### config.mk
export PLATFORM = ihp-sg13g2
export DESIGN_NAME = key_event_decoder
export DESIGN_NICKNAME = d
export VERILOG_FILES = /design/src/rtl/key_event_decoder.sv
export SDC_FILE = /design/constraint.sdc
export NUM_CORES = 1
export LEC_CHECK = 0
export BUFFER_PORTS_ARGS = -buffer_cell sg13g2_buf_4
export CAP_MARGIN = 5
export CORE_ASPECT_RATIO = 1.5
export CORE_UTILIZATION = 40
export CTS_CLUSTER_DIAMETER = 80
export DETAILED_ROUTE_END_ITERATION = 12
export PLACE_DENSITY = 0.59
export SYNTH_ARGS = -nofsm -noshare
export SYNTH_HDL_FRONTEND = slang
export SYNTH_SLANG_ARGS = --single-unit
### constraint.sdc
create_clock -name clk -period 1.5 [get_ports clk]
set_input_delay 0.075 -clock clk [delete_from_list [all_inputs] [get_ports clk]]
set_output_delay 0.075 -clock clk [all_outputs]
set_load 0.01 [all_outputs]
### src/rtl/key_event_decoder.sv
`default_nettype none
// ============================================================================
//  Module   : key_event_decoder
//  Function : Classifies a debounced key level into one-cycle press, release,
//             click, long-press and auto-repeat pulses plus a held level.
//  Revision : 1.0
// ============================================================================
module key_event_decoder #(
    parameter int          CW     = 20,
    parameter logic [CW-1:0] LONG_T = 20'd1000,
    parameter logic [CW-1:0] REP_T  = 20'd200,
    parameter logic        REP_EN = 1'b1
) (
    input  logic       clk,
    input  logic       rst,
    input  logic       key_in,
    output logic       press_p,
    output logic       release_p,
    output logic       click_p,
    output logic       long_p,
    output logic       rep_p,
    output logic       held,
    output logic [7:0] rep_cnt
);

    typedef enum logic [1:0] {
        IDLE  = 2'd0,
        PRESS = 2'd1,
        HOLD  = 2'd2
    } state_t;

    localparam logic [CW-1:0] c_long_last = LONG_T - 1'b1;
    localparam logic [CW-1:0] c_rep_last  = REP_T - 1'b1;

    state_t          r_state;
    state_t          w_state_n;
    logic [CW-1:0]   r_cnt;
    logic [CW-1:0]   w_cnt_n;
    logic            r_key_d;
    logic [7:0]      w_rep_cnt_n;
    logic            w_press_n;
    logic            w_release_n;
    logic            w_click_n;
    logic            w_long_n;
    logic            w_rep_n;
    logic            w_held_n;
    logic            w_rise;

    assign w_rise = key_in & ~r_key_d;

    always_comb begin
        w_state_n   = r_state;
        w_cnt_n     = r_cnt;
        w_rep_cnt_n = rep_cnt;
        w_press_n   = 1'b0;
        w_release_n = 1'b0;
        w_click_n   = 1'b0;
        w_long_n    = 1'b0;
        w_rep_n     = 1'b0;
        case (r_state)
            IDLE: begin
                if (w_rise) begin
                    w_press_n   = 1'b1;
                    w_cnt_n     = '0;
                    w_rep_cnt_n = 8'd0;
                    w_state_n   = PRESS;
                end
            end
            PRESS: begin
                if (!key_in) begin
                    w_release_n = 1'b1;
                    w_click_n   = 1'b1;
                    w_state_n   = IDLE;
                end else if (r_cnt == c_long_last) begin
                    w_long_n  = 1'b1;
                    w_cnt_n   = '0;
                    w_state_n = HOLD;
                end else begin
                    w_cnt_n = r_cnt + 1'b1;
                end
            end
            HOLD: begin
                if (!key_in) begin
                    w_release_n = 1'b1;
                    w_state_n   = IDLE;
                end else if (REP_EN) begin
                    if (r_cnt == c_rep_last) begin
                        w_rep_n     = 1'b1;
                        w_cnt_n     = '0;
                        w_rep_cnt_n = (rep_cnt == 8'hFF) ? 8'hFF : rep_cnt + 8'd1;
                    end else begin
                        w_cnt_n = r_cnt + 1'b1;
                    end
                end
            end
            default: begin
                w_state_n = IDLE;
            end
        endcase
        // Covers the release cycle too, where the next state is already IDLE.
        w_held_n = (w_state_n != IDLE) || (r_state != IDLE);
    end

    always_ff @(posedge clk) begin
        if (rst) begin
            r_state   <= IDLE;
            r_cnt     <= '0;
            r_key_d   <= 1'b0;
            press_p   <= 1'b0;
            release_p <= 1'b0;
            click_p   <= 1'b0;
            long_p    <= 1'b0;
            rep_p     <= 1'b0;
            held      <= 1'b0;
            rep_cnt   <= 8'd0;
        end else begin
            r_state   <= w_state_n;
            r_cnt     <= w_cnt_n;
            r_key_d   <= key_in;
            press_p   <= w_press_n;
            release_p <= w_release_n;
            click_p   <= w_click_n;
            long_p    <= w_long_n;
            rep_p     <= w_rep_n;
            held      <= w_held_n;
            rep_cnt   <= w_rep_cnt_n;
        end
    end

endmodule
`default_nettype wire

==> Word-level counts from Yosys, hierarchy flattened <==
Cells that the tools add are included.
{ "classes": {"n_addsub": 2, "eq_ne": 9, "n_mux": 20, "n_bitwise": 7, "n_reduce_logical": 14} }
{ "op_table": {"columns": ["cell", "n"], "rows": [
  ["two-way mux 20 bit", 5],
  ["case mux 20 bit (3 select lines)", 1],
  ["two-way mux 8 bit", 4],
  ["adder 20 x 1 -> 20 bit, second input constant", 1],
  ["== test 20 x 10 -> 1 bit, second input constant", 1],
  ["== test 20 x 8 -> 1 bit, second input constant", 1],
  ["case mux 8 bit (2 select lines)", 1],
  ["adder 8 x 1 -> 8 bit, second input constant", 1],
  ["== test 8 bit, second input constant", 1],
  ["two-way mux 2 bit", 4],
  ["!= test 2 bit, second input constant", 4],
  ["AND reduction 4 bit", 2],
  ["OR reduction 2 bit", 4],
  ["NOT 1 bit", 6],
  ["case mux 2 bit (3 select lines)", 1],
  ["nonzero test 2 bit", 3],
  ["OR reduction 3 bit", 2],
  ["two-way mux 1 bit", 4],
  ["nonzero test 3 bit", 1],
  ["== test 2 x 1 -> 1 bit, second input constant", 1],
  ["== test 2 bit, second input constant", 1],
  ["zero test 2 bit", 1],
  ["AND 1 bit", 1],
  ["logical OR 1 bit", 1]
]} }
{ "word_totals": {"ff_bits": 37, "wordCells": 62} }

==> Logic depth before layout (Yosys ltp) <==
Gate-level depths: netlist of run 1.
{ "depth": {"word_depth": 6, "ltp_mapped": 7, "ltp_nobuf": 5} }

==> Worst setup path before layout of run 1 <==
No wires, ideal clock.
{ "synth_timing": {"kind": "reg2reg", "startpoint": "register r_cnt[0]", "endpoint": "register rep_cnt[2]", "setup_ns": 0.127, "t_arrival_ns": 1.103, "slack_ns": 0.270, "path_stages_with_launch": 8, "path_buffers": 2, "period_less_slack_ns": 1.230, "path_cell_list": "dfrbpq_1 -> and3_1 -> buf_8 -> and4_2 -> and4_1 -> buf_2 -> mux2_1 -> o21ai_1"} }
{ "synth_via": {"elab_chain_len": 3} }
{ "synth_rtl": {"columns": ["item", "line_no", "source"], "rows": [
  ["from (decl)", "37", "logic [CW-1:0] r_cnt;"],
  ["from (signal assigned)", "118", "r_cnt <= w_cnt_n;"],
  ["== test 20 x 8 -> 1 bit", "87", "if (r_cnt == c_rep_last) begin"],
  ["!= test 2 bit (no source line)", null, null],
  ["AND reduction 4 bit (no source line)", null, null],
  ["to (signal assigned)", "126", "rep_cnt <= w_rep_cnt_n;"],
  ["to (decl)", "23", "output logic [7:0] rep_cnt"]
]} }
No other way between the ends.
A chain may end at the register's enable or synchronous reset.

==> Final worst setup path of run 1 <==
{ "layout_timing": {"startpoint": "register r_cnt[13]", "endpoint": "register rep_cnt[5]"} }
The elaborated chain is that of the path after synthesis.

==> results.cfg, run 1 <==
[sta]
fin_skew_ns = 0.005329
layout_setup_ws_ns = 0.1317
post-route-min-period_ns = 1.368
grt_setup_unrepaired = no
drv_fanout = 0
drv_slew = 0
hold_viol_final = 0
fin_crit_sh_pct = 91.22
tightest_slew_ns = 0.3575
setup_tns_ns = 0
fmaxAchievable_mhz = 730.8
max_slew_margin_pct = 85.74
setup_viol = 0

[die]
dieHeight_um = 154.1
num_rows = 31
taps = 0
start_util_pct = 40.97
core_area_um2 = 9224
die_area_um2 = 17620
die_w_um = 114.4
io_pins = 17

[grt]
globalRouteTotalUtil_pct = 5.795
grt_pass1_vias = 1782
busiest_layer = Metal2
grt_pass1_wl_mm = 11.25
use_metal4_pct = 0
overflow = 0
metal2_usage_pct = 16.37
grt_max_degree = 9
use_metal3_pct = 7.639
antenna_found_initial = 0

[routing]
final_antenna_net_count = 0
vias = 1792
drt_iter0_drc = 89
routed_via_density = 5.973
routed-wl-metal4_um = 109
metal3WireLength_mm = 2.467
wl_per_cell_um = 22.01
routed_wirelength_mm = 6.603
first_pass_iters = 4
drc = 0
wl_metal2_mm = 4.026

[setup_path]
r2r_slack_ns = 0.13
worstPathRequired_ns = 1.61
arrival_ns = 1.48
worstSetupEndpointType = flip-flop
crit_path_start_kind = flip-flop
setup.worst_path.class = flip-flop to flip-flop
cp_max_fo = 7

[place]
port-buffer-count = 16
gp_congestion = 0.4355
post-dp-hpwl_mm = 5.143
pre_cts_slack_ns = 0.1096

[layout]
fin_nets = 302
area_delta_synth_final_pct = 18.00
multi_input_area_um2 = 1823
drive_gt1_share_pct = 11.00
seq_area_um2 = 1813
antenna_cells = 0
finish.utilization_pct = 48.35
nFillCells = 568

[power]
clkPwrFrac_pct = 24.4
p_sw_uw = 298.5
switching_share_pct = 15.72
pwr-share-seq_pct = 70.9
comb_power_share_pct = 4.6
p_per_area_nw_per_um2 = 425.8
p_total_uw = 1899
power_leakage_uw = 0.3112
irDropWorstVdd_uv = 2448
p_int_uw = 1600

[clocking]
cts_tree = done
clock-root-buffer = buf_4
clk_pin_slew_worst_paths_ns = 0.04
clock_latency_ns = 0.23
cts-buffers-inserted = 9
cts_sinks = 37
cts_buffer_depth = 2
cts-htree-levels = 3

[yosys]
yosysMostFrequentCell = dfrbpq_1
ys_ff_latch = 37
synth.avg_cell_area_um2 = 16.50
ys_seq_area_share_pct = 47.96
ys_types = 32
synth_common_cells = dfrbpq_1 (37), o21ai_1 (17), and2_1 (16), nand2_1 (16), nor2_1 (15)
syn_inst = 229
ys_warn_count = 1
synth.area.top_cells = dfrbpq_1 (48%), o21ai_1 (4.1%), nand4_1 (4.0%)
synth_area_leader_cell = dfrbpq_1
ys.flop_type = dfrbpq_1
synth_top_area_share_pct = 47.96
synth_area_um2 = 3779

[flow_run]
maxCapViolations = 0

[worst_hold_path]
holdCritPathClass = input pin to flip-flop

[status]
outcome = finished clean
-- placed cells by master, fill, tap and decap left out, drive strengths merged, types with 9 or more instances in the layout --
master,n
nand2b,9
buf,41
tiehi,37
nor2,15
and2,16
nand2,16
inv,11
nand4,14
o21ai,17
a21oi,14
dfrbpq,37
-- power groups by stage --
stage                     logic (µW)  clock network, µW  registers (µW)
final                           88.2                464            1350
after global routing             101                519            1350
after CTS                       86.6                485            1350
after detailed placement        86.3                  0            1360
after global placement          86.9                  0            1360
after floorplan                 55.9                  0            1360
-- flip-flops by register name, indices dropped and copies added, names as in the netlist --
name / flops
rep_p: 1
held: 1
r_state: 2
long_p: 1
press_p: 1
click_p: 1
release_p: 1
r_key_d: 1
r_cnt: 20
rep_cnt: 8
-- stage by stage --
stage	instances	area (µm²)	hold WS (ns)
6_report	300	4460	0.07153
5_1_grt	300	4460	0.08354
4_1_cts	299	4442	0.005937
3_5_place_dp	287	4295	0.2573
3_3_place_gp	287	4295	0.2570
2_1_floorplan	265	4041	0.2025
-- cells by family (layout without fill, tap and decap cells) --
kind of cell           count (synthesis)  in the layout  share of synthesized area, %
XOR/XNOR                               6              6                         2.304
AO/OA/AOI/OAI                         44             44                         11.95
other                                  1             37                        0.1920
buffers and inverters                 18             53                         3.649
multiplexers                           5              5                         2.400
flip-flops                            37             37                         47.96
AND/OR/NAND/NOR                      118            118                         31.54
-- per-layer routing --
metal,share of wire (%),vias to the layer above
Metal3,37,22
Metal1,-,955
Metal4,1.7,0
Metal5,0,-
Metal2,61,815
-- path summary, 6_finish.rpt --
kind	start	endpoint	cells after the start
worst min-delay path	key_in	held	3
worst max-delay path	r_cnt[13]	rep_cnt[5]	6
worst max register to register	r_cnt[13]	rep_cnt[5]	6
worst min register to register	rep_cnt[3]	rep_cnt[3]	2
-- what timing repair did --
item | CTS | global route
gates resized for setup | 0 | 1
endpoints found under the hold margin | 0 | 2
hold buffers | 0 | 1
setup buffers | 0 | 0
setup endpoints to repair | 0 | 2
-- critical path, stage by stage (launching register included) --
cell and delay, ns:
dfrbpq_1 0.21, nor4_2 0.18, and4_2 0.26, and4_2 0.26, buf_1 0.13, and4_1 0.16
nor3_1 0.04
-- final cells by class --
cell class | count | share of cell area [%]
clock inverter | 3 | 0.3662
tie | 37 | 6.021
multi-input combinational | 173 | 40.89
inverter | 8 | 0.9764
timing repair buffer | 33 | 8.177
sequential | 37 | 40.64
clock buffer | 9 | 2.929
No activity file was read; power rests on OpenSTA's default activity.
==> run 2, diff against run 1 <==
- RECOVER_POWER: unset -> 100
==> run 2 against run 1 <==
  * Register-to-register slack is essentially flat
  * Clock skew about the same
  * Flip-flop and latch count did not move
  * Critical endpoint is now r_cnt[9]
  * Highest routed layer unchanged
==> results.cfg, run 2 (synthesis results as in run 1) <==
[sta]
fmaxAchievable_mhz = 730.9
layout_setup_ws_ns = 0.1318
setup_tns_ns = 0
post-route-min-period_ns = 1.368
tightest_slew_ns = 0.3576
drv_fanout = 0
fin_skew_ns = 0.005159
fin_crit_sh_pct = 91.21
grt_setup_unrepaired = no
setup_viol = 0
drv_slew = 0
hold_viol_final = 0
max_slew_margin_pct = 85.74

[clocking]
cts_setup_buffers = 0
cts_tree = done
cts-htree-levels = 3
cts-buffers-inserted = 9
clk_pin_slew_worst_paths_ns = 0.04
clock_latency_ns = 0.23
cts_buffer_depth = 2
clock-root-buffer = buf_4
cts_sinks = 37

[setup_path]
crit_start = r_cnt[0]
worstSetupEndpointType = flip-flop
r2r_slack_ns = 0.13
crit_top_cell = and3_1
cpMaxStageDelayCell = nand4_1
crit_path_start_kind = flip-flop
reg2reg_depth = 5
cpPeakStageDelay_ns = 0.25
critical_path.cell_chain = and3_1 -> and3_1 -> nand4_1 -> or3_1 -> a221oi_1
r2r-start = r_cnt[0]
cp_max_fo = 7
arrival_ns = 1.46
worst_r2r_endpoint = r_cnt[9]
worstSetupEndpoint = r_cnt[9]
worstPathRequired_ns = 1.59
setup.worst_path.class = flip-flop to flip-flop

[die]
die_w_um = 114.4
io_pins = 17
core_area_um2 = 9224
die_area_um2 = 17620
num_rows = 31
start_util_pct = 40.97
taps = 0
dieHeight_um = 154.1

[place]
place_inst = 287
gp_congestion = 0.4355
pre_cts_slack_ns = 0.1096
post-dp-hpwl_mm = 5.143
port-buffer-count = 16

[grt]
antenna_found_initial = 0
grt_pass1_vias = 1782
grt_max_degree = 9
overflow = 0
grt_pass1_wl_mm = 11.25
globalRouteTotalUtil_pct = 5.795

[layout]
antenna_cells = 0
finish.utilization_pct = 48.11
drive_gt1_share_pct = 6.000
multi_input_area_um2 = 1823
fin_nets = 302
layout_common_cells = dfrbpq_1 (37), tiehi (37), buf_1 (19), o21ai_1 (17)
nFillCells = 571
max_flop_register = r_cnt
seq_area_um2 = 1813
area_delta_synth_final_pct = 17.43
top_regs = r_cnt x20, rep_cnt x8, r_state x2
largest_register_ffs = 20
stdcell_count = 300

[routing]
vias = 1787
routed_wirelength_mm = 6.610
final_antenna_net_count = 0
wl_per_cell_um = 22.03
routed_via_density = 5.957
first_pass_iters = 4
drc = 0
drt_iter0_drc = 87

[power]
p_per_area_nw_per_um2 = 427.5
power_leakage_uw = 0.3094
irDropWorstVdd_uv = 2448

[flow_run]
maxCapViolations = 0

[worst_hold_path]
holdCritPathClass = input pin to flip-flop

[status]
outcome = finished clean
## run 2: stage by stage
stage | cell area [µm²] | hold WS [ns] | total power, µW
after global routing | 4438 | 0.08359 | 1963
after floorplan | 4041 | 0.2025 | 1419
final | 4438 | 0.07152 | 1897
after detailed placement | 4295 | 0.2573 | 1450
after global placement | 4295 | 0.2570 | 1450
after CTS | 4442 | 0.005937 | 1918
## run 2: layer usage
layer | GRT usage [%] | routed length (µm) | up-vias
Metal1 | - | - | 956
Metal2 | 16.37 | 4017 | 802
Metal3 | 7.639 | 2460 | 29
Metal4 | 0 | 132 | 0
Metal5 | 0 | 0 | -
## run 2: repair_timing
item / 4_1_cts / 5_1_grt
endpoints found under the setup margin: 0 / 2
hold buffers: 0 / 1
endpoints found under the hold margin: 0 / 2
gates resized for setup: 0 / 1
## run 2: where the power goes
part / total [µW] / switching [µW] / internal (µW)
Clock: 464 / 238 / 226
Sequential: 1350 / 4.01 / 1340
Combinational: 86.4 / 56.4 / 30.0
## run 2: worst min path at each step
stage                 from   endpoint  slack, ns  depth (start not counted)
finish              key_in       held       0.07                          3
global route        key_in       held       0.08                          3
detailed placement     rst  r_cnt[18]       0.26                          2
global placement       rst  r_cnt[16]       0.26                          2
CTS                    rst  r_cnt[18]      0.006                          2
floorplan           key_in       held       0.20                          2
## run 2: layout make-up
class	instances	area share (%)
Clock buffer	9	2.944
Timing Repair Buffer	33	7.727
Multi-Input combinational cell	173	41.09
Sequential cell	37	40.84
Tie cell	37	6.051
Inverter	8	0.9812
Clock inverter	3	0.3679
## run 2: critical path: cells and delay by family (launching register included)
family,cells,cell delay [ns]
DFF,1,0.22
AOI/OAI and AO/OA,1,0.13
and+or+nand+nor,4,0.88
==> run 3, diff against run 2 <==
- PLACE_DENSITY: 0.59 -> 0.61
- clock period: 1.5 -> 1.2 ns (I/O delays scaled with it)
==> run 3 against run 2 <==
  * The flow now finishes with violations (setup timing)
  * Register-to-register slack lost 0.14 ns
  * Sequential share of layout area shrank 4.2 points
  * Critical path depth is 2 higher
  * Largest cell class unchanged
  * Largest power group unchanged
  * Combinational power is 62% higher
  * Worst setup slack got worse by 0.14 ns
==> results.cfg, run 3 (synthesis results as in run 1) <==
[status]
outcome = complete, but fails checks
violations = setup timing

[clocking]
clk_pin_slew_worst_paths_ns = 0.04
clock_latency_ns = 0.24
cts_tree = done
clock-root-buffer = buf_4
cts-htree-levels = 3
cts-buffers-inserted = 9
cts_buffer_depth = 2
cts_sinks = 37

[die]
core_area_um2 = 9224
io_pins = 17
dieHeight_um = 154.1
die_w_um = 114.4
taps = 0
num_rows = 31
die_area_um2 = 17620
start_util_pct = 40.97

[sta]
worst_hold_slack_ns = 0.04819
max_slew_margin_pct = 92.10
tightest_slew_ns = 0.1981
layout_setup_ws_ns = -0.007931
hold_viol_final = 0
drv_fanout = 0
fin_skew_ns = 0.005575
setup_viol = 2
post-route-min-period_ns = 1.208
drv_slew = 0
fmaxAchievable_mhz = 827.9
setup_tns_ns = -0.01388
fin_crit_sh_pct = 100.7
grt_setup_unrepaired = yes

[layout]
top_regs = r_cnt x20, rep_cnt x8, r_state x2
multi_input_area_um2 = 1843
drive_gt1_share_pct = 13.74
mostFrequentLayoutCell = buf_1
max_flop_register = r_cnt
nFillCells = 555
layout_common_cells = buf_1 (68), tiehi (37), dfrbpq_1 (29), o21ai_1 (17)
largest_register_ffs = 20
finish.utilization_pct = 54.07
stdcell_count = 364
seq_area_um2 = 1827
antenna_cells = 0
area_delta_synth_final_pct = 31.97
fin_nets = 366

[routing]
vias = 1984
final_antenna_net_count = 0
routed_via_density = 5.451
drc = 0
wl_metal2_mm = 4.460
routed_wirelength_mm = 7.257
metal3WireLength_mm = 2.509
first_pass_iters = 4
wl_per_cell_um = 19.94
drt_iter0_drc = 110
routed-wl-metal4_um = 287

[place]
post-dp-hpwl_mm = 5.440
place_inst = 332
pre_cts_slack_ns = -0.03820
gp_congestion = 0.4355
port-buffer-count = 16

[setup_path]
arrival_ns = 1.31
worstSetupEndpointType = flip-flop
setup.worst_path.class = flip-flop to flip-flop
worstPathRequired_ns = 1.30
cp_max_fo = 6
crit_path_start_kind = flip-flop

[power]
p_per_area_nw_per_um2 = 481.5
irDropWorstVdd_uv = 3365
power_leakage_uw = 0.2788

[grt]
grt_pass1_wl_mm = 11.67
grt_max_degree = 9
antenna_found_initial = 0
grt_pass1_vias = 1925
globalRouteTotalUtil_pct = 6.029
overflow = 0

[worst_hold_path]
holdCritPathClass = input pin to flip-flop

[flow_run]
maxCapViolations = 0
==> run 3: cell types whose count changed in the layout (fill, tap and decap cells not counted), moves of 2 or more <==
cell	previous run	this run
a21oi_2	0	2
a21oi_1	14	12
and2_1	16	14
buf_2	0	14
buf_1	19	68
and2_2	0	2
dfrbpq_1	37	29
buf_8	0	2
dfrbpq_2	0	8
dlygate4sd2_1	12	10
==> run 3: what timing repair did <==
| action | in CTS | in global routing |
|---|---|---|
| gates cloned | 0 | 0 |
| endpoints found under the setup margin | 10 | 25 |
| endpoints found under the hold margin | 4 | 0 |
| hold buffers | 1 | 0 |
| setup buffers | 13 | 8 |
| gates resized for setup | 5 | 21 |
| pin swaps | 5 | 18 |
==> run 3: critical path, stage by stage (launching register included) <==
cell and delay (ns):
dfrbpq_1 0.18, and3_1 0.14, buf_2 0.09, and4_2 0.17, and4_2 0.22, buf_2 0.11, a21oi_1 0.06, nor3_1 0.10
==> run 3: final cells by class <==
cell class / instances / area share [%]
tie cells: 37 / 5.384
flip-flops and latches: 37 / 36.63
repair buffers: 97 / 17.21
multi-input cells: 173 / 36.96
clock buffers: 9 / 2.619
inverters: 8 / 0.8730
clock inverters: 3 / 0.3274
==> run 3: metal layers <==
metal   share of wire [%]  GRT usage, %  vias to the layer above
Metal3                 35         7.260                       45
Metal5                  0             0                        -
Metal2                 61         17.75                      864
Metal4                4.0        0.1299                        0
Metal1                  -             -                     1075
==> run 3: stage by stage <==
| step | total power (µW) | instance area [µm²] |
|---|---|---|
| final | 2402 | 4988 |
| after global routing | 2488 | 4988 |
| after CTS | 2407 | 4906 |
| after detailed placement | 1823 | 4656 |
| after global placement | 1823 | 4656 |
| after floorplan | 1774 | 4055 |
==> run 3: where the power goes <==
part | internal (µW) | switching, µW
Sequential | 1680 | 3.62
Clock | 282 | 296
Combinational | 60.7 | 79.0
Total | 2020 | 378
==> run 3: final timing paths <==
kind / start / to / slack (ns) / cells after the start
max: r_cnt[0] / rep_cnt[6] / -0.008 / 7
min reg2reg: rep_cnt[6] / rep_cnt[6] / 0.33 / 2
max reg2reg: r_cnt[0] / rep_cnt[6] / -0.008 / 7
min: key_in / r_key_d / 0.05 / 2
